File: config.mk
export PLATFORM = asap7
export DESIGN_NAME = register_file
export DESIGN_NICKNAME = d
export VERILOG_FILES = /design/src/rtl/register_file.sv
export SDC_FILE = /design/constraint.sdc
export NUM_CORES = 2
export LEC_CHECK = 0
export BUFFER_PORTS_ARGS = -buffer_cell BUFx2_ASAP7_75t_R
export CORE_MARGIN = 1.2
export CORE_UTILIZATION = 55
export CORNER = BC
export CTS_CLUSTER_SIZE = 24
export DETAILED_ROUTE_END_ITERATION = 6
export GPL_ROUTABILITY_DRIVEN = 0
export PLACE_DENSITY = 0.81
export SLEW_MARGIN = 20
export SYNTH_ARGS = -nofsm -noshare
export SYNTH_HDL_FRONTEND = slang
export SYNTH_HIERARCHICAL = 1
export SYNTH_MINIMUM_KEEP_SIZE = 0
export SYNTH_SLANG_ARGS = --single-unit
File: constraint.sdc
# times in ps, capacitances in fF
create_clock -name Clk -period 280 [get_ports Clk]
set_clock_uncertainty 5 [all_clocks]
set_input_delay 56 -clock Clk [delete_from_list [all_inputs] [get_ports Clk]]
set_output_delay 56 -clock Clk [all_outputs]
set_load 3 [all_outputs]
File: src/rtl/register_file.sv
// register_file -- 2**ADDR_W x DATA_W register file, two combinational read
// ports and one synchronous write port. Register 0 is hardwired to zero.
//
// Ports:
//   Clk                     rising-edge clock for all writes
//   Reset_n                 async active-low reset; clears every register
//   Read_Reg1 / Read_Reg2   read addresses
//   Read_Data1 / Read_Data2 read data (ALU operands A / B)
//   Write_Reg, Write_Data   write address / data
//   Reg_Write               write enable
//
// Build option:
//   REGFILE_BYPASS_EN  when defined, a read of the address being written in
//                      the same cycle returns Write_Data combinationally.
//                      When undefined, reads see array contents only (old
//                      value before the edge, new value after).

module register_file_cell #(
  parameter int DATA_W = 32
) (
  input  logic              Clk,
  input  logic              Reset_n,
  input  logic              we,
  input  logic [DATA_W-1:0] d,
  output logic [DATA_W-1:0] q
);
  always_ff @(posedge Clk or negedge Reset_n) begin
    if (!Reset_n)  q <= '0;
    else if (we)   q <= d;
  end
endmodule

module register_file #(
  parameter int DATA_W = 32,
  parameter int ADDR_W = 5
) (
  input  logic              Clk,
  input  logic              Reset_n,
  input  logic [ADDR_W-1:0] Read_Reg1,
  input  logic [ADDR_W-1:0] Read_Reg2,
  input  logic [ADDR_W-1:0] Write_Reg,
  input  logic [DATA_W-1:0] Write_Data,
  input  logic              Reg_Write,
  output logic [DATA_W-1:0] Read_Data1,
  output logic [DATA_W-1:0] Read_Data2
);
  localparam int NREG = 2**ADDR_W;

  logic [DATA_W-1:0] regs_q [NREG];

  // Register 0 has no storage; it is a constant zero on the read side.
  assign regs_q[0] = '0;

  generate
    for (genvar i = 1; i < NREG; i++) begin : g_reg
      register_file_cell #(.DATA_W(DATA_W)) u_cell (
        .Clk     (Clk),
        .Reset_n (Reset_n),
        .we      (Reg_Write && (Write_Reg == ADDR_W'(i))),
        .d       (Write_Data),
        .q       (regs_q[i])
      );
    end
  endgenerate

`ifdef REGFILE_BYPASS_EN
  logic byp_ok;
  assign byp_ok = Reg_Write && (Write_Reg != '0);
`endif

  // The array is already zero during reset; the explicit gate also keeps the
  // bypass path from leaking Write_Data while Reset_n is low.
  always_comb begin
    Read_Data1 = regs_q[Read_Reg1];
    Read_Data2 = regs_q[Read_Reg2];
`ifdef REGFILE_BYPASS_EN
    if (byp_ok && (Write_Reg == Read_Reg1)) Read_Data1 = Write_Data;
    if (byp_ok && (Write_Reg == Read_Reg2)) Read_Data2 = Write_Data;
`endif
    if (!Reset_n) begin
      Read_Data1 = '0;
      Read_Data2 = '0;
    end
  end

endmodule

==> metrics.log <==
[metrics] part of the Yosys area used for sequential elements: 0.389
[metrics] buffer type at the clock tree root: BUFx8_ASAP7_75t_R
[metrics] overall track demand over capacity in global routing: 0.167
[metrics] cell internal power dissipation: 13000 uW
[metrics] number of endpoints with negative hold slack in the final report: 0
[metrics] worst path required time: 219 ps
[metrics] # H-tree levels: 2
[metrics] leakage component of the power: 0.563 uW
[metrics] residual antenna-violating net count after detailed routing: 0
[metrics] number of antenna diodes: 0
[metrics] unrepaired setup endpoints after global routing: yes
[metrics] CP Capture Type: output pin
[metrics] effective utilization at floorplan: 0.555
[metrics] per-cell via count in the routed design: 8.26
[metrics] combinational cell fraction of total power: 0.392
[metrics] count of fill cells added during filler insertion: 8543
[metrics] Synth Register Bits: 992
[metrics] leading area contributor after synthesis: DFFASRHQNx1_ASAP7_75t_R
[metrics] mean instance size in the synthesized netlist: 0.127 um^2
[metrics] switching fraction of total power: 0.332
[metrics] detailed-route wire length per cell: 3.06 um
[metrics] number of nets in the finished design: 8905
[metrics] Critical Path AT: 295 ps
[metrics] failing checks: negative setup slack
[metrics] final wirelength: 28400 um
[metrics] Chip Height: 44.3 um
[metrics] clock tree sinks: 992
[metrics] first-pass iteration count of the detailed router: 5
[metrics] synth unique cells: 33
[metrics] Std-Cell Core Area: 1740 um^2
[metrics] FMAX: 2810 MHz
[metrics] deepest clock path buffer count: 3
[metrics] synthesized netlist cell count: 7583
[metrics] Inserted Clock Buffers: 53
[metrics] top cells by area in the synthesized netlist: DFFASRHQNx1_ASAP7_75t_R, NOR2x1_ASAP7_75t_R, AO21x2_ASAP7_75t_R
[metrics] portion of synthesized cell area occupied by the leading cell type: 0.389
[metrics] maximum number of pins on one net before global-route repair: 91
[metrics] count of input and output buffers: 113
[metrics] critical-path maximum fanout: 23
[metrics] max FFs per register: 992
[metrics] Synth-to-Final Area Change: 10.4%
[metrics] sequential share of power: 0.394
[metrics] first-pass GRT wire length: 40400 um
[metrics] registers with the highest flip-flop counts: g.u_cell/q: 992 flops
[metrics] # Max-Cap Violations: 0
[metrics] Final Slew Violations: 0
[metrics] portion of total power attributed to the clock network: 0.214
[metrics] Final Cycle Share: 1.27
[metrics] slew at the pin closest to its max-slew limit: 272 ps
[metrics] half-perimeter wire length of the detailed placement result: 19400 um
[metrics] Worst VDD drop: 10600 uV
[metrics] post-route worst setup slack: -76.4 ps
[metrics] # DRC: 0
[metrics] footprint of the multi-input gates: 469 um^2
[metrics] category of the worst setup path launch point: input port
[metrics] DP Cell Count: 8974
[metrics] Reg clk slew, reported paths: 19 ps
[metrics] reported net switching power: 6470 uW
[metrics] DIE AREA: 1960 um^2
[metrics] total number of yosys warnings: 63
[metrics] post-route total power: 19500 uW
[metrics] power density normalized to cell area: 18300 nW/um^2
[metrics] path class of the lowest-slack min-delay path: in2reg
[metrics] die span in x: 44.3 um
[metrics] result of the run: finished with violations
[metrics] layout cell share with drive strength beyond 1: 0.341
[metrics] Crit Path Category: in2out
[metrics] I/O pins: 114
[metrics] area of the mapped netlist: 966 um^2
[metrics] clock insertion delay at the later pin of the skew report: 87 ps
[metrics] number of design-rule violations left by the first detailed-router iteration: 2557
[metrics] worst max-slew margin expressed relative to the limit: 0.151
[metrics] number of failing setup endpoints in the final timing report: 64
[metrics] area taken by flip-flops and latches: 376 um^2
[metrics] Rows: 154
[metrics] TritonCTS clock tree: done
[metrics] vias: 76700
[metrics] clock period minus worst slack: 356 ps
[metrics] fin cells: 9285
[metrics] vias in the first global route: 66100
[metrics] Biggest register: g.u_cell/q
[metrics] Congestion Overflow GR: 0
[metrics] share of the core filled with cells in the final layout: 0.613
==> cells in the mapped netlist, drive strengths merged <==
| library cell | number |
|---|---|
| NAND2 | 267 |
| OA21 | 18 |
| AOI21 | 57 |
| AO21 | 1792 |
| OR4 | 2 |
| DFFASRHQN | 992 |
| BUF | 601 |
| NOR2 | 1045 |
| AND4 | 12 |
| AO221 | 82 |
| AO22 | 142 |
| AND2 | 648 |
| AND3 | 58 |
| OA211 | 322 |
| AO33 | 31 |
| OR3 | 76 |
| INV | 1165 |
| AND5 | 3 |
| OR2 | 47 |
| TIEHI | 31 |
| OA22 | 18 |
| AO32 | 18 |
| AO222 | 48 |
| OAI21 | 108 |
==> cell usage in the layout (no fill, tap or decap), types with 3 or more instances in the layout <==
| cell | instances |
|---|---|
| INVx3_ASAP7_75t_R | 7 |
| OAI21x1_ASAP7_75t_R | 108 |
| AO33x2_ASAP7_75t_R | 31 |
| AND3x4_ASAP7_75t_R | 15 |
| BUFx6f_ASAP7_75t_R | 251 |
| BUFx16f_ASAP7_75t_R | 48 |
| BUFx2_ASAP7_75t_R | 64 |
| BUFx4_ASAP7_75t_R | 5 |
| NAND2x1_ASAP7_75t_R | 267 |
| AND3x1_ASAP7_75t_R | 20 |
| INVx4_ASAP7_75t_R | 5 |
| NOR2x1_ASAP7_75t_R | 1043 |
| INVx2_ASAP7_75t_R | 6 |
| AO222x2_ASAP7_75t_R | 48 |
| BUFx4f_ASAP7_75t_R | 3 |
| OR2x2_ASAP7_75t_R | 47 |
| AND3x2_ASAP7_75t_R | 23 |
| AO21x2_ASAP7_75t_R | 885 |
| AO221x1_ASAP7_75t_R | 82 |
| AOI21x1_ASAP7_75t_R | 57 |
| AO32x1_ASAP7_75t_R | 18 |
| INVx1_ASAP7_75t_R | 1156 |
| AND2x4_ASAP7_75t_R | 4 |
| BUFx12_ASAP7_75t_R | 9 |
| OR3x1_ASAP7_75t_R | 76 |
| BUFx8_ASAP7_75t_R | 16 |
| TIEHIx1_ASAP7_75t_R | 992 |
| DFFASRHQNx1_ASAP7_75t_R | 992 |
| OA21x2_ASAP7_75t_R | 18 |
| OA211x2_ASAP7_75t_R | 322 |
| AND5x2_ASAP7_75t_R | 3 |
| AND2x2_ASAP7_75t_R | 644 |
| BUFx12f_ASAP7_75t_R | 13 |
| AND4x2_ASAP7_75t_R | 11 |
| BUFx3_ASAP7_75t_R | 524 |
| INVx5_ASAP7_75t_R | 6 |
| AO21x1_ASAP7_75t_R | 907 |
| OA22x2_ASAP7_75t_R | 18 |
| AO22x1_ASAP7_75t_R | 141 |
==> kinds of logic after synthesis <==
family	Yosys count	synth area share
AOI/OAI and AO/OA	2636	0.286
DFF	992	0.389
and+or+nand+nor	2158	0.196
other	31	0.00140
buffers and inverters	1766	0.127
==> timing repair <==
item	4_1_cts	5_1_grt
gates cloned	2	4
setup endpoints to repair	64	64
pin swaps	66	51
hold buffers	11	0
endpoints found under the hold margin	171	0
setup buffers	129	67
resized for setup	177	49
==> worst paths after layout <==
check	startpoint	to	slack, ps	cells after the start
worst min-delay path	Write_Data[9]	g_reg[25].u_cell/q[9]	7	2
worst max register to register	g_reg[15].u_cell/q[20]	g_reg[15].u_cell/q[20]	165	4
max in group asynchronous	Reset_n	g_reg[27].u_cell/q[5]	132	5
worst max-delay path	Read_Reg1[0]	Read_Data1[22]	-76	10
worst min register to register	g_reg[26].u_cell/q[1]	g_reg[26].u_cell/q[1]	48	2
min in group asynchronous	Reset_n	g_reg[10].u_cell/q[9]	12	4
==> final cells by class <==
class,instances,area share
clock inverter,21,0.00276
timing repair inverter,1,0.0000958
multi-input combinational,4794,0.440
inverter,1165,0.0481
tap,386,0.0106
timing repair buffer,856,0.0860
sequential,992,0.353
tie,992,0.0407
clock buffer,78,0.0192
==> worst max-delay path, stage by stage <==
cell and delay, ps:
BUFx12f_ASAP7_75t_R 11, INVx11_ASAP7_75t_R 13, BUFx6f_ASAP7_75t_R 18, BUFx12f_ASAP7_75t_R 12, BUFx6f_ASAP7_75t_R 19, AO21x1_ASAP7_75t_R 23
AO222x2_ASAP7_75t_R 31, OA21x2_ASAP7_75t_R 16, OA211x2_ASAP7_75t_R 30, BUFx6f_ASAP7_75t_R 15
==> stage by stage <==
step / setup TNS, ps / area, um^2 / hold slack, ps / setup slack, ps
after floorplan: 0 / 1010 / 34.1 / 4.65
after global placement: -4058 / 1020 / 46.9 / -78.4
after detailed placement: -4039 / 1020 / 47.2 / -79.1
after CTS: -4403 / 1060 / 0.445 / -80.1
after global routing: -4553 / 1070 / -0.398 / -83.1
final: -4149 / 1070 / 7.30 / -76.4
==> power by group through the flow <==
stage | logic, uW | registers [uW] | clock network (uW)
floorplan | 6050 | 7660 | 0
global placement | 6880 | 7770 | 0
detailed placement | 6990 | 7780 | 0
CTS | 7370 | 7660 | 4130
global route | 7890 | 7720 | 4290
finish | 7640 | 7660 | 4170
==> layer usage <==
metal / GRT usage / vias up / wire length [um]
M7: 0 / - / 0
M1: - / 26300 / -
M6: 0.00150 / 0 / 59
M3: 0.341 / 8224 / 13700
M4: 0.0779 / 726 / 5850
M5: 0.0331 / 24 / 915
M2: 0.368 / 41500 / 7870
No activity file was read; power rests on OpenSTA's default activity.
